File: config.mk
export PLATFORM = ihp-sg13g2
export DESIGN_NAME = reg_bus_arbiter
export DESIGN_NICKNAME = d
export VERILOG_FILES = /design/src/rtl/reg_bus_arbiter_pkg.sv /design/src/rtl/reg_bus_arbiter_rr_arbiter_2.sv /design/src/rtl/reg_bus_arbiter.sv
export SDC_FILE = /design/constraint.sdc
export NUM_CORES = 1
export LEC_CHECK = 0
export BUFFER_PORTS_ARGS = -buffer_cell sg13g2_buf_2
export CAP_MARGIN = 20
export CORE_UTILIZATION = 53
export DETAILED_ROUTE_END_ITERATION = 10
export GPL_ROUTABILITY_DRIVEN = 0
export MAX_ROUTING_LAYER = Metal4
export PLACE_DENSITY = 0.95
export SLEW_MARGIN = 20
export SYNTH_ARGS = -nofsm -noshare
export SYNTH_HDL_FRONTEND = slang
export SYNTH_SLANG_ARGS = --single-unit
File: constraint.sdc
create_clock -name ipClk -period 1.8 [get_ports ipClk]
set_clock_uncertainty 0.2 [all_clocks]
set_input_delay 0.36 -clock ipClk [delete_from_list [all_inputs] [get_ports ipClk]]
set_output_delay 0.36 -clock ipClk [all_outputs]
set_load 0.01 [all_outputs]
File: src/rtl/reg_bus_arbiter_pkg.sv
// Shared types for the register-bus arbiter.
//   reg_req_t   : one latched bus request (address, write data, write flag)
//   arb_state_t : transaction phase of the single in-flight bus access
//   onehot2     : 1-bit requester index to a 2-bit one-hot select
package reg_bus_arbiter_pkg;

    localparam int ADDR_W = 8;
    localparam int DATA_W = 32;
    // Holds RD_LATENCY-1 for RD_LATENCY up to 4.
    localparam int CNT_W  = 3;

    typedef struct packed {
        logic [ADDR_W-1:0] address;
        logic [DATA_W-1:0] wr_data;
        logic              wr_enable;
    } reg_req_t;

    typedef enum logic [1:0] {
        IDLE  = 2'd0,
        ISSUE = 2'd1,
        WAIT  = 2'd2
    } arb_state_t;

    function automatic logic [1:0] onehot2(input logic idx);
        return idx ? 2'b10 : 2'b01;
    endfunction

endpackage

File: src/rtl/reg_bus_arbiter_rr_arbiter_2.sv
// Two-way round-robin grant with a last-grant pointer.
// Ports:
//   clk, rst   : clock and synchronous active-high reset
//   req        : per-requester request valid
//   enable     : grant may be issued this cycle
//   grant      : one-hot grant (zero when disabled or nothing requested)
//   grant_idx  : index of the requester that would win
// The pointer moves only when a granted request is actually taken, so a
// lone requester keeps winning and a tie goes to the one not served last.
module rr_arbiter_2
    import reg_bus_arbiter_pkg::*;
(
    input  logic       clk,
    input  logic       rst,
    input  logic [1:0] req,
    input  logic       enable,
    output logic [1:0] grant,
    output logic       grant_idx
);

    logic last_grant;

    always_comb begin
        grant_idx = (req == 2'b11) ? ~last_grant : req[1];
        grant     = enable ? (req & onehot2(grant_idx)) : 2'b00;
    end

    // Reset value 1 lets requester 0 win the first tie.
    always_ff @(posedge clk) begin
        if (rst) begin
            last_grant <= 1'b1;
        end else if (|(req & grant)) begin
            last_grant <= grant_idx;
        end
    end

endmodule

File: src/rtl/reg_bus_arbiter.sv
// Shares one register bus between two requesters, one transaction in flight.
// Every accepted read or write returns exactly one response pulse carrying the
// bus read data sampled RD_LATENCY cycles after the address was issued.
// Ports:
//   ipClk, ipReset      : clock, synchronous active-high reset
//   ipReqValid/opReqReady, ipReqAddress/ipReqWrData/ipReqWrEnable : request side
//   opRspValid, opRspData                                        : response side
//   opAddress, opWrData, opWrEnable, ipRdData                    : register bus
//   opBusy              : transaction in flight
module reg_bus_arbiter
    import reg_bus_arbiter_pkg::*;
#(
    parameter int RD_LATENCY = 1
) (
    input  logic                   ipClk,
    input  logic                   ipReset,
    input  logic [1:0]             ipReqValid,
    output logic [1:0]             opReqReady,
    input  logic [1:0][ADDR_W-1:0] ipReqAddress,
    input  logic [1:0][DATA_W-1:0] ipReqWrData,
    input  logic [1:0]             ipReqWrEnable,
    output logic [1:0]             opRspValid,
    output logic [DATA_W-1:0]      opRspData,
    output logic [ADDR_W-1:0]      opAddress,
    output logic [DATA_W-1:0]      opWrData,
    output logic                   opWrEnable,
    input  logic [DATA_W-1:0]      ipRdData,
    output logic                   opBusy
);

    arb_state_t        state;
    arb_state_t        next_state;
    reg_req_t          bus_req;
    reg_req_t          sel_req;
    logic [1:0]        grant;
    logic              grant_idx;
    logic              arb_enable;
    logic              accept;
    logic              owner;
    logic [CNT_W-1:0]  wait_cnt;
    logic [1:0]        rsp_valid;
    logic [DATA_W-1:0] rsp_data;

    // Requests are only offered a grant while idle and out of reset.
    assign arb_enable = (state == IDLE) && !ipReset;

    rr_arbiter_2 u_rr (
        .clk       (ipClk),
        .rst       (ipReset),
        .req       (ipReqValid),
        .enable    (arb_enable),
        .grant     (grant),
        .grant_idx (grant_idx)
    );

    assign opReqReady = grant;
    assign accept     = |(ipReqValid & grant);

    always_comb begin
        sel_req.address   = ipReqAddress[grant_idx];
        sel_req.wr_data   = ipReqWrData[grant_idx];
        sel_req.wr_enable = ipReqWrEnable[grant_idx];
    end

    always_ff @(posedge ipClk) begin
        if (ipReset) begin
            state <= IDLE;
        end else begin
            state <= next_state;
        end
    end

    always_comb begin
        next_state = state;
        case (state)
            IDLE:    if (accept) next_state = ISSUE;
            ISSUE:   next_state = WAIT;
            WAIT:    if (wait_cnt == '0) next_state = IDLE;
            default: next_state = IDLE;
        endcase
    end

    // The strobe comes straight from the state so it is high for the single
    // ISSUE cycle only; address and data stay latched until the next accept.
    always_comb begin
        opWrEnable = (state == ISSUE) && bus_req.wr_enable;
        opBusy     = (state != IDLE);
    end

    always_ff @(posedge ipClk) begin
        if (ipReset) begin
            bus_req   <= '0;
            owner     <= 1'b0;
            wait_cnt  <= '0;
            rsp_valid <= 2'b00;
            rsp_data  <= '0;
        end else begin
            rsp_valid <= 2'b00;
            case (state)
                IDLE: begin
                    if (accept) begin
                        bus_req <= sel_req;
                        owner   <= grant_idx;
                    end
                end
                ISSUE: begin
                    wait_cnt <= CNT_W'(RD_LATENCY - 1);
                end
                WAIT: begin
                    if (wait_cnt == '0) begin
                        rsp_data  <= ipRdData;
                        rsp_valid <= onehot2(owner);
                    end else begin
                        wait_cnt <= wait_cnt - 1'b1;
                    end
                end
                default: ;
            endcase
        end
    end

    assign opAddress  = bus_req.address;
    assign opWrData   = bus_req.wr_data;
    assign opRspValid = rsp_valid;
    assign opRspData  = rsp_data;

endmodule

== After elaboration in Yosys (flattened, before gate mapping) ==
Cells that the tools add are included.
Word-level totals
  bits in registers: 82
  bits of input ports: 118
  output and inout port bits: 78
  logic and storage cells: 50
Operators by class
  add/subtract/negate cells: 1
  $lt $le $gt $ge: 1
  eq/ne operators: 6
  multiplexer cells: 15
  bitwise gates (word level): 5
  reduce and logical (&&, ||, !) cells: 13
Operators with widths (number)
  $mux W32: 2
  $mux W8: 2
  $mux W2: 5
  $reduce_and A2 Y1: 4
  $ne A2 B2 Y1 const B: 3
  $pmux W2 S3: 1
  $pmux W3 S2: 1
  $and A2 B2 Y2: 2
  $eq A2 B2 Y1 const B: 2
  $reduce_bool A2 Y1: 2
  $logic_not A3 Y1: 1
  $mux W1: 3
  $mux W3: 1
  $not A1 Y1: 3
  $reduce_or A3 Y1: 1
  $sub A3 B1 Y3 const B: 1
  $eq A2 B1 Y1 const B: 1
  $logic_and A1 B1 Y1: 2
  $logic_not A2 Y1: 1
  $lt A1 B2 Y1 const B: 1
  $reduce_or A2 Y1: 1
  $logic_not A1 Y1: 1

== Depth between registers and ports, before layout ==
Gate-level depths: netlist (run 1).
  depth after elaboration: 9
  depth in mapped cells: 8
  mapped depth without buffers: 5

== Cells and area by module ==
A second synthesis (run 1) with hierarchy kept.
Unflattened totals
  cell total of the unflattened synthesis: 468
  area total of the unflattened synthesis: 8317.1 um2
Modules (own cells, without submodules)
  reg_bus_arbiter: times used 1, cells each 457, area an instance 8175.6 um2, sequential area each 3968.1 um2
  rr_arbiter_2: times used 1, cells each 11, area an instance 141.5 um2, sequential area each 49.0 um2

== Worst setup path before layout (run 1) ==
No wires, ideal clock.
  path kind: input -> output
  start point: input port ipReqValid[0]
  end point: output port opReqReady[1]
  arrival: 893 ps
  required time: 1240 ps
  path slack: 347 ps
  stages on the path: 5
  buffers on the path: 2
  cell sequence: nand2_1 > and2_1 > buf_1 > buf_1 > and2_1
Between the ends
  longest elaborated chain between the ends: 5
Ends and longest elaborated chain
  from (decl): line reg_bus_arbiter.sv:17  | input logic [1:0] ipReqValid,
  $eq A2 B2 Y1: line reg_bus_arbiter_rr_arbiter_2.sv:24  | grant_idx = (req == 2'b11) ? ~last_grant : req[1];
  $mux W1: line reg_bus_arbiter_rr_arbiter_2.sv:24
  $mux W2: line reg_bus_arbiter_pkg.sv:25  | return idx ? 2'b10 : 2'b01;
  $and A2 B2 Y2: line reg_bus_arbiter_rr_arbiter_2.sv:25  | grant = enable ? (req & onehot2(grant_idx)) : 2'b00;
  $mux W2: line reg_bus_arbiter_rr_arbiter_2.sv:25
  to (decl): line reg_bus_arbiter.sv:18  | output logic [1:0] opReqReady,
Every way passes these cells.

== Final worst setup path (run 1) ==
  start point: register state[0]
  end point: output port opWrEnable
Between the ends
  longest elaborated chain between the ends: 2
Ends and longest elaborated chain
  from (decl): line reg_bus_arbiter.sv:31  | arb_state_t state;
  from (signal assigned): line reg_bus_arbiter.sv:69  | state <= next_state;
  $eq A2 B1 Y1: line reg_bus_arbiter.sv:86  | opWrEnable = (state == ISSUE) && bus_req.wr_enable;
  $logic_and A1 B1 Y1: line reg_bus_arbiter.sv:86
  to (decl): line reg_bus_arbiter.sv:26  | output logic opWrEnable,
Every way passes these cells.

==> out/results.tsv, run 1 <==
metric	value	unit
detail_route.wl_per_cell	26.3	microns
hold_violations	0	
grt_max_degree	17	
violations	max-fanout violations	
crit_fanout	7	
die_w	153	microns
ys_ff_latch	82	
via_count	4369	
syn-cell-area	0.00738	sq mm
fillers	475	
worst_slack	0.171	ns
maxSlewHeadroom	90.7	%
vias_per_cell	5.50	
ys_types	24	
reg2reg_depth	6	
core_area	0.0133	sq mm
period_share	90.5	%
fin_area	0.0107	sq mm
syn_inst	460	
fin_crit	1.63	ns
numCtsBuffers	17	
leakage	258	nW
worstMarginPinSlew	0.234	ns
overflow	0	
fp.dieH	153	microns
synthTopCellsByArea	dfrbpq_1 54%, a21oi_1 14%, nand2_1 7.5%, buf_1 5.6%, o21ai_1 5.5%	
ir_drop	9.22	mV
fin_cells	795	
seqCellArea	0.00402	sq mm
crit_arrival	1.07	ns
clk_pin_slew_worst_paths	0.03	ns
hold_ws	0.0119	ns
drt_wl_total	20900	microns
synth.top_cell.area_share	54.4	%
nets	901	
post-place-ws	0.209	ns
hpwlAfterDp	14500	microns
status	finished with violations	
drv_fanout	1	
antenna_found_initial	0	
num_io_pins	196	
yosysSeqAreaShare	54.4	%
max_freq	614	MHz
synth_area_per_cell	16.0	sq um
cts_tree	built	
setup_viol	0	
dp.cells	712	
max_cap_viol_count	0	
drc	0	
hold_path.class	input pin to flop	
worstSetupStartpointType	flop	
route.antenna.remaining_nets	0	
clk_path_buf_depth	2	
cts.sinks	82	
area_growth	45.3	%
first_global_vias	4344	
crit_type	flop to output port	
drive_above_1_share	27.4	%
grt_pass1_wl	30100	microns
drt-initial-drc-count	321	
holdPathStages	3	
rsz0062_at_grt	no	
synth_largest_area_cell	dfrbpq_1	
required	1.24	ns
tns	0	ns
rows	30	
grtUsageTotal	15.8	%
clock-root-buffer	buf_4	
p_per_area	410	mW/mm^2
multiInputGateArea	0.00261	sq mm
start_util	55.3	%
cp-end-kind	output port	
die_area	0.0234	sq mm
drtPass1Iterations	4	
clkLatencyLatePin	0.33	ns
drv_slew	0	
port_buffers	195	
diodes	0	
place_area	0.00941	sq mm
h-tree-depth	4	
yosys_warnings	1	
well_tap_count	0	
==> critical path, cell delays in order, from the launching register on <==
cell and delay [ns]:
dfrbpq_1 0.20, buf_1 0.14, nor2b_1 0.19, and2_1 0.13, buf_2 0.09
==> registers in the layout (all words and copies together) (netlist names) <==
| signal | cells |
|---|---|
| bus_req | 1 |
| wait_cnt | 3 |
| u_rr.last_grant | 1 |
| state | 2 |
| opWrData | 32 |
| opRspData | 32 |
| owner | 1 |
| opAddress | 8 |
| opRspValid | 2 |
==> final timing paths <==
kind	from	end	slack, ns
worst min-delay path	ipReqWrData[61]	opWrData[29]$_SDFFE_PP0P_	0.01
worst max register to register	state[0]$_SDFFE_PP0P_	opRspData[20]$_SDFFE_PP0P_	0.31
worst min register to register	owner$_SDFFE_PP0P_	opRspValid[0]$_SDFF_PP0_	0.08
worst max-delay path	state[0]$_SDFFE_PP0P_	opWrEnable	0.17
==> final cells by class <==
class	instances	area share [%]
clock buffer	17	3.65
clock inverter	14	0.711
inverter	5	0.305
multi-input combinational	298	24.3
sequential	82	37.5
tie	82	5.55
timing repair buffer	297	28.0
==> power breakdown <==
| group | total [mW] | internal (mW) | switching [mW] |
|---|---|---|---|
| Clock | 1.18 | 0.692 | 0.492 |
| Combinational | 0.556 | 0.272 | 0.283 |
| Sequential | 2.65 | 2.61 | 0.0460 |
| Total | 4.40 | 3.57 | 0.821 |
==> timing repair <==
action | CTS | global route
endpoints found under the hold margin | 46 | 6
setup buffers | 0 | 0
hold buffers | 46 | 6
gates resized for setup | 0 | 0
==> kinds of logic (layout without fill, tap and decap cells) <==
family          count (synthesis)  count (layout)  synth area share, %
compound gates                161             161                 19.8
buf+inv                        79             333                 10.1
flops                          82              82                 54.4
mux                             1               1                0.246
other cells                     1              82               0.0983
simple gates                  136             136                 15.3
==> Yosys cell counts (all sizes together) <==
library cell,number
a21oi,114
a22oi,2
and2,5
and3,2
buf,74
dfrbpq,82
inv,5
mux2,1
nand2,76
nand2b,35
nand3,1
nand3b,2
nor2,6
nor2b,2
nor3,4
nor4,3
o21ai,45
tiehi,1
==> routing by layer <==
| layer | wire, microns | up-vias | part of all wire [%] | GRT usage, % |
|---|---|---|---|---|
| Metal1 | - | 2156 | - | - |
| Metal2 | 11000 | 2010 | 53 | 29.0 |
| Metal3 | 8850 | 203 | 42 | 17.2 |
| Metal4 | 1070 | 0 | 5.1 | 0.546 |
| Metal5 | 0 | - | 0 | - |
==> cell usage in the layout, fill, tap and decap left out, types with 2 or more instances in the layout <==
cell type	count
nor2_1	6
inv_1	18
dfrbpq_1	82
nor4_1	2
buf_1	48
nand3b_1	2
and3_1	2
tiehi	82
o21ai_1	45
a21oi_1	114
nand2_1	76
buf_8	17
buf_2	196
nand2b_1	34
and2_1	5
a22oi_1	2
nor2b_1	2
dlygate4sd3_1	52
nor3_1	3
==> stage by stage <==
step	total power [mW]	util, %
global placement	3.12	70.5
detailed placement	3.14	70.5
global route	4.55	80.4
floorplan	2.95	-
CTS	4.38	79.7
finish	4.40	80.4
(Power assumes the default switching activity.)
==> run 2, diff against run 1 <==
--- a/config.mk
+++ b/config.mk
@@ -10,6 +10,7 @@
 export CORE_UTILIZATION = 53
 export DETAILED_ROUTE_END_ITERATION = 10
 export GPL_ROUTABILITY_DRIVEN = 0
+export GPL_TIMING_DRIVEN = 0
 export MAX_ROUTING_LAYER = Metal4
 export PLACE_DENSITY = 0.95
 export SLEW_MARGIN = 20
==> constraint.sdc (replaced) <==
create_clock -name ipClk -period 1.8 [get_ports ipClk]
set_clock_uncertainty 0.2 [all_clocks]
set_input_delay 0.09 -clock ipClk [delete_from_list [all_inputs] [get_ports ipClk]]
set_output_delay 0.09 -clock ipClk [all_outputs]
set_load 0.01 [all_outputs]
==> out/results.tsv, run 2 (synthesis gave the netlist of run 1 again) <==
metric	value	unit	change
status	finished with violations		
violations	max-fanout violations		
well_tap_count	0		unchanged
rows	30		unchanged
start_util	55.3	%	unchanged
worstSetupStartpointType	input pin		
clk_pin_slew_worst_paths	0.04	ns	about the same
drive_above_1_share	26.3	%	-1.1 points
num_io_pins	196		unchanged
core_area	0.0133	sq mm	unchanged
detail_route.wl_per_cell	33.9	microns	+29%
grt_pass1_wl	44400	microns	+48%
nets	1025		+14%
area_growth	67.9	%	
drt-initial-drc-count	702		+120%
max_cap_viol_count	0		unchanged
die_area	0.0234	sq mm	unchanged
crit_type	input pin to output port		
crit_arrival	1.50	ns	+0.43 ns
numCtsBuffers	17		unchanged
overflow	0		unchanged
antenna_found_initial	0		unchanged
hold_ws	0.0943	ns	+0.0824 ns
final_cell_mix	210 x buf_2, 117 x dlygate4sd3_1, 114 x a21oi_1		
period_share	99.6	%	+9.1 points
maxSlewHeadroom	90.8	%	+0.12 points
grtUsageTotal	24.1	%	+8.3 points
fin_crit	1.79	ns	+0.163 ns
layout_commonest_cell	buf_2		
clkLatencyLatePin	0.34	ns	about the same
hold_violations	0		unchanged
hold_path.class	flop to flop		
fp.dieH	153	microns	unchanged
vias_per_cell	6.31		+15%
port_buffers	195		unchanged
worst_slack	0.00748	ns	-0.163 ns
required	1.51	ns	+0.27 ns
fin_cells	919		+16%
via_count	5796		+33%
leakage	209	nW	-19%
power	4.72	mW	+7.5%
drv_fanout	1		unchanged
hpwlAfterDp	15800	microns	+9.2%
clock-root-buffer	buf_4		
drtPass1Iterations	5		+1
max_freq	558	MHz	-9.1%
setup_viol	0		unchanged
drt_wl_total	31200	microns	+49%
drc	0		unchanged
cts.sinks	82		unchanged
cp-end-kind	output port		
ir_drop	8.40	mV	-9.0%
die_w	153	microns	unchanged
cts_tree	built		
dp.cells	769		+8.0%
route.antenna.remaining_nets	0		unchanged
diodes	0		unchanged
h-tree-depth	4		unchanged
post-place-ws	-0.0949	ns	-0.304 ns
fillers	271		-43%
worstMarginPinSlew	0.231	ns	-0.00291 ns
first_global_vias	5612		+29%
grt_max_degree	17		unchanged
final_util	92.9	%	+13 points
crit_fanout	8		+1
p_per_area	381	mW/mm^2	-7.0%
clk_path_buf_depth	2		unchanged
drv_slew	0		unchanged
run 2: cell types whose count changed in the layout (fill, tap and decap cells not counted):
cell / delta
buf_1: +35
buf_2: +14
buf_4: +1
buf_8: +9
dlygate4sd3_1: +65
run 2: final timing paths:
path / startpoint / endpoint / cells past startpoint / slack [ns]
setup / recovery: ipReqValid[0] / opReqReady[1] / 8 / 0.007
hold / removal: owner$_SDFFE_PP0P_ / opRspValid[0]$_SDFF_PP0_ / 1 / 0.09
setup reg to reg: state[1]$_SDFFE_PP0P_ / opWrData[3]$_SDFFE_PP0P_ / 10 / 0.04
hold reg to reg: owner$_SDFFE_PP0P_ / opRspValid[0]$_SDFF_PP0_ / 1 / 0.09
run 2: layout make-up:
class / count / area (sq um) / area share [%]
tie cells: 82 / 595 / 4.80
clock buffers: 17 / 392 / 3.16
inverters: 5 / 32.7 / 0.264
flip-flops and latches: 82 / 4020 / 32.4
multi-input cells: 298 / 2610 / 21.1
repair buffers: 348 / 3960 / 31.9
clock inverters: 14 / 76.2 / 0.615
plain buffers: 73 / 711 / 5.74
run 2: timing repair:
item,in CTS,in global routing
resized for setup,1,9
pin swaps,1,2
setup buffers,1,2
hold buffers,117,2
endpoints found under the setup margin,28,45
hold endpoints to repair,76,2
run 2: per-stage QoR:
stage	instance area [sq um]	TNS, ns
2_1_floorplan	7970	0
3_3_place_gp	9740	0
3_5_place_dp	9980	-1.81
4_1_cts	12400	0
5_1_grt	12400	-0.0220
6_report	12400	0
run 2: power by group:
| group | internal [mW] | switching (mW) |
|---|---|---|
| Sequential | 2.61 | 0.0518 |
| Clock | 0.695 | 0.562 |
| Combinational | 0.409 | 0.398 |
| Total | 3.71 | 1.01 |
run 2: worst max-delay path: stages:
cell	delay, ns
dlygate4sd3_1	0.39
buf_2	0.12
nand2_1	0.10
and2_1	0.26
buf_1	0.17
buf_2	0.17
and2_1	0.11
buf_2	0.09
run 2: routing by layer:
layer / wire, microns / GRT usage, %
Metal4: 4680 / 3.76
Metal2: 14500 / 46.2
Metal3: 12000 / 22.7
Metal5: 0 / -
==> run 3, diff against run 2 <==
--- a/config.mk
+++ b/config.mk
@@ -6,8 +6,8 @@
 export NUM_CORES = 1
 export LEC_CHECK = 0
 export BUFFER_PORTS_ARGS = -buffer_cell sg13g2_buf_2
-export CAP_MARGIN = 20
-export CORE_UTILIZATION = 53
+export CAP_MARGIN = 25
+export CORE_UTILIZATION = 55
 export DETAILED_ROUTE_END_ITERATION = 10
 export GPL_ROUTABILITY_DRIVEN = 0
 export GPL_TIMING_DRIVEN = 0
@@ -16,4 +16,5 @@
 export SLEW_MARGIN = 20
 export SYNTH_ARGS = -nofsm -noshare
 export SYNTH_HDL_FRONTEND = slang
+export SYNTH_HIERARCHICAL = 1
 export SYNTH_SLANG_ARGS = --single-unit
==> out/results.tsv, run 3 <==
metric	value	unit	change
port_buffers	195		unchanged
metal3_length	12400	microns	+3.6%
internal_power	3.74	mW	+0.65%
place_area	0.0109	sq mm	+9.7%
rows	32		+6.7%
pwr-share-clk	27.0	%	+0.4 points
leakage	231	nW	+10%
multiInputGateArea	0.00360	sq mm	+38%
crit_fanout	8		unchanged
holdPathStages	5		+4
overflow	0		unchanged
diodes	0		unchanged
violations	max-fanout violations, negative setup slack		
grt_pass1_wl	46800	microns	+5.3%
wl_metal4	7000	microns	+49%
crit_arrival	1.83	ns	+0.33 ns
synth_largest_area_cell	dfrbpq_1		
cts.sinks	82		unchanged
required	1.80	ns	+0.29 ns
fin_crit	1.84	ns	+0.0458 ns
cp-end-kind	flop		
via_count	6362		+9.8%
synthTopCellsByArea	dfrbpq_1 48%, mux2_1 15%, nor2b_1 7.2%, nand3b_1 6.6%, buf_1 5.6%		
die_area	0.0250	sq mm	+6.6%
drive_above_1_share	28.0	%	+1.7 points
worstSetupStartpointType	flop		
hold_violations	0		unchanged
min-delay-start	ipReset		
syn_inst	468		+1.7%
synthMostInstantiatedCell	dfrbpq_1		
ir_drop	6.51	mV	-22%
max_freq	544	MHz	-2.5%
syn-cell-area	0.00832	sq mm	+13%
drv_slew	0		unchanged
drt-initial-drc-count	849		+21%
fin_area	0.0139	sq mm	+12%
first_global_vias	5771		+2.8%
wl_metal2	17400	microns	+20%
numCtsBuffers	17		unchanged
ys_types	30		+25%
timing.rr.start	state[1]$_SDFFE_PP0P_		
setup_viol	10		+10
fin_cells	947		+3.0%
layout_commonest_cell	buf_2		
yosys_warnings	4		+3
seqCellArea	0.00402	sq mm	+0.14%
ys.flop_type	dfrbpq_1		
post-place-ws	-0.685	ns	-0.590 ns
crit_type	flop to flop		
clkLatencyLatePin	0.34	ns	about the same
clk_pin_slew_worst_paths	0.04	ns	about the same
maxSlewHeadroom	88.0	%	-2.8 points
num_io_pins	196		unchanged
swShare	21.2	%	-0.17 points
final_cell_mix	209 x buf_2, 117 x dlygate4sd3_1, 102 x buf_1		
switchingPower	1.01	mW	-0.36%
ys_ff_latch	82		unchanged
netlist_top_cells_count	82 x dfrbpq_1, 71 x mux2_1, 66 x nor2b_1		
pwr-share-comb	18.6	%	+1.5 points
yosysSeqAreaShare	48.3	%	-6.1 points
route.antenna.remaining_nets	0		unchanged
grtUsageTotal	24.0	%	-0.084 points
fp.dieH	158	microns	+3.2%
min_to	opRspData[31]$_SDFFE_PP0P_		
synth.top_cell.area_share	48.3	%	-6.1 points
reg2reg_to	opWrData[12]$_SDFFE_PP0P_		
power_frac_seq	54.3	%	-2.0 points
p_per_area	341	mW/mm^2	-11%
synth_area_per_cell	17.8	sq um	+11%
dp.cells	779		+1.3%
r2r_slack	-0.04	ns	-0.08 ns
period_share	102	%	+2.5 points
antenna_found_initial	0		unchanged
reg2reg_depth	13		+3
drtPass1Iterations	5		unchanged
well_tap_count	0		unchanged
drt_wl_total	36800	microns	+18%
hold_path.class	input pin to flop		
cts_tree	built		
worst_slack	-0.0383	ns	-0.0458 ns
detail_route.wl_per_cell	38.9	microns	+15%
max_cap_viol_count	0		unchanged
die_w	158	microns	+3.2%
area_growth	67.4	%	
nets	1053		+2.7%
h-tree-depth	4		unchanged
drv_fanout	1		unchanged
drc	0		unchanged
clock-root-buffer	buf_4		
vias_per_cell	6.72		+6.5%
fillers	278		+2.6%
core_area	0.0148	sq mm	+11%
clk_path_buf_depth	2		unchanged
status	finished with violations		
worstMarginPinSlew	0.301	ns	+0.0698 ns
start_util	56.2	%	+0.83 points
grt_max_degree	17		unchanged
hpwlAfterDp	17300	microns	+9.0%
## run 3: timing repair
action	CTS	global route
setup endpoints to repair	45	47
hold buffers	116	1
pin swaps	14	10
hold endpoints to repair	74	2
setup buffers	14	11
resized for setup	55	16
## run 3: cell families (layout without fill, tap and decap cells)
logic type             count (synthesis)  after routing  synth area share (%)
buffers and inverters                 86            485                  8.75
AOI/OAI and AO/OA                     94             94                  10.4
DFF                                   82             82                  48.3
and+or+nand+nor                      131            131                  16.4
other                                  2             82                 0.175
muxes                                 73             73                  16.0
## run 3: cell type report
class | instances | share of cell area [%]
Clock buffer | 17 | 2.81
Tie cell | 82 | 4.27
Clock inverter | 14 | 0.547
Timing Repair Buffer | 372 | 31.4
Inverter | 5 | 0.287
Multi-Input combinational cell | 298 | 25.8
Sequential cell | 82 | 28.9
Buffer | 77 | 5.95
## run 3: how the worst max path moves through the flow
stage	startpoint	endpoint	slack (ns)	cells past startpoint
2_1_floorplan	state[0]$_SDFFE_PP0P_	opWrData[24]$_SDFFE_PP0P_	0.05	14
3_3_place_gp	ipReset	opWrData[24]$_SDFFE_PP0P_	-0.18	13
3_5_place_dp	state[0]$_SDFFE_PP0P_	bus_req[0]$_SDFFE_PP0P_	-0.69	18
4_1_cts	state[0]$_SDFFE_PP0P_	bus_req[0]$_SDFFE_PP0P_	-0.006	16
5_1_grt	state[0]$_SDFFE_PP0P_	opWrData[12]$_SDFFE_PP0P_	-0.08	14
6_report	state[1]$_SDFFE_PP0P_	opWrData[12]$_SDFFE_PP0P_	-0.04	13
## run 3: layer usage
metal / share of wire (%) / track usage (%)
Metal2: 47 / 48.1
Metal3: 34 / 20.4
Metal4: 19 / 4.52
Metal5: 0 / -
## run 3: worst max-delay path, cell delays in order, from the launching register on
cell	delay, ns
dfrbpq_2	0.20
nor2_2	0.09
buf_8	0.10
inv_8	0.03
nor2_2	0.12
nand2_2	0.09
a21oi_2	0.08
a22oi_1	0.08
buf_2	0.11
buf_1	0.07
buf_1	0.12
buf_4	0.12
nand3b_1	0.16
a21oi_1	0.13
## run 3: power groups by stage
| stage | combinational (mW) | sequential, mW | clock, mW |
|---|---|---|---|
| 2_1_floorplan | 0.299 | 2.59 | 0 |
| 3_3_place_gp | 0.475 | 2.59 | 0 |
| 3_5_place_dp | 0.520 | 2.60 | 0 |
| 4_1_cts | 0.769 | 2.57 | 1.21 |
| 5_1_grt | 0.918 | 2.58 | 1.34 |
| 6_report | 0.885 | 2.58 | 1.28 |
## run 3: through the flow
| step | power, mW | setup TNS [ns] | hold slack (ns) | util (%) |
|---|---|---|---|---|
| after global routing | 4.84 | -1.14 | 0.0611 | 94.1 |
| after detailed placement | 3.12 | -25.74 | 0.0798 | 73.9 |
| final | 4.74 | -0.113 | 0.0603 | 94.1 |
| after global placement | 3.07 | -5.24 | 0.0754 | 72.2 |
| after floorplan | 2.89 | 0 | -0.0126 | - |
| after CTS | 4.54 | -0.00550 | 0.0710 | 93.4 |
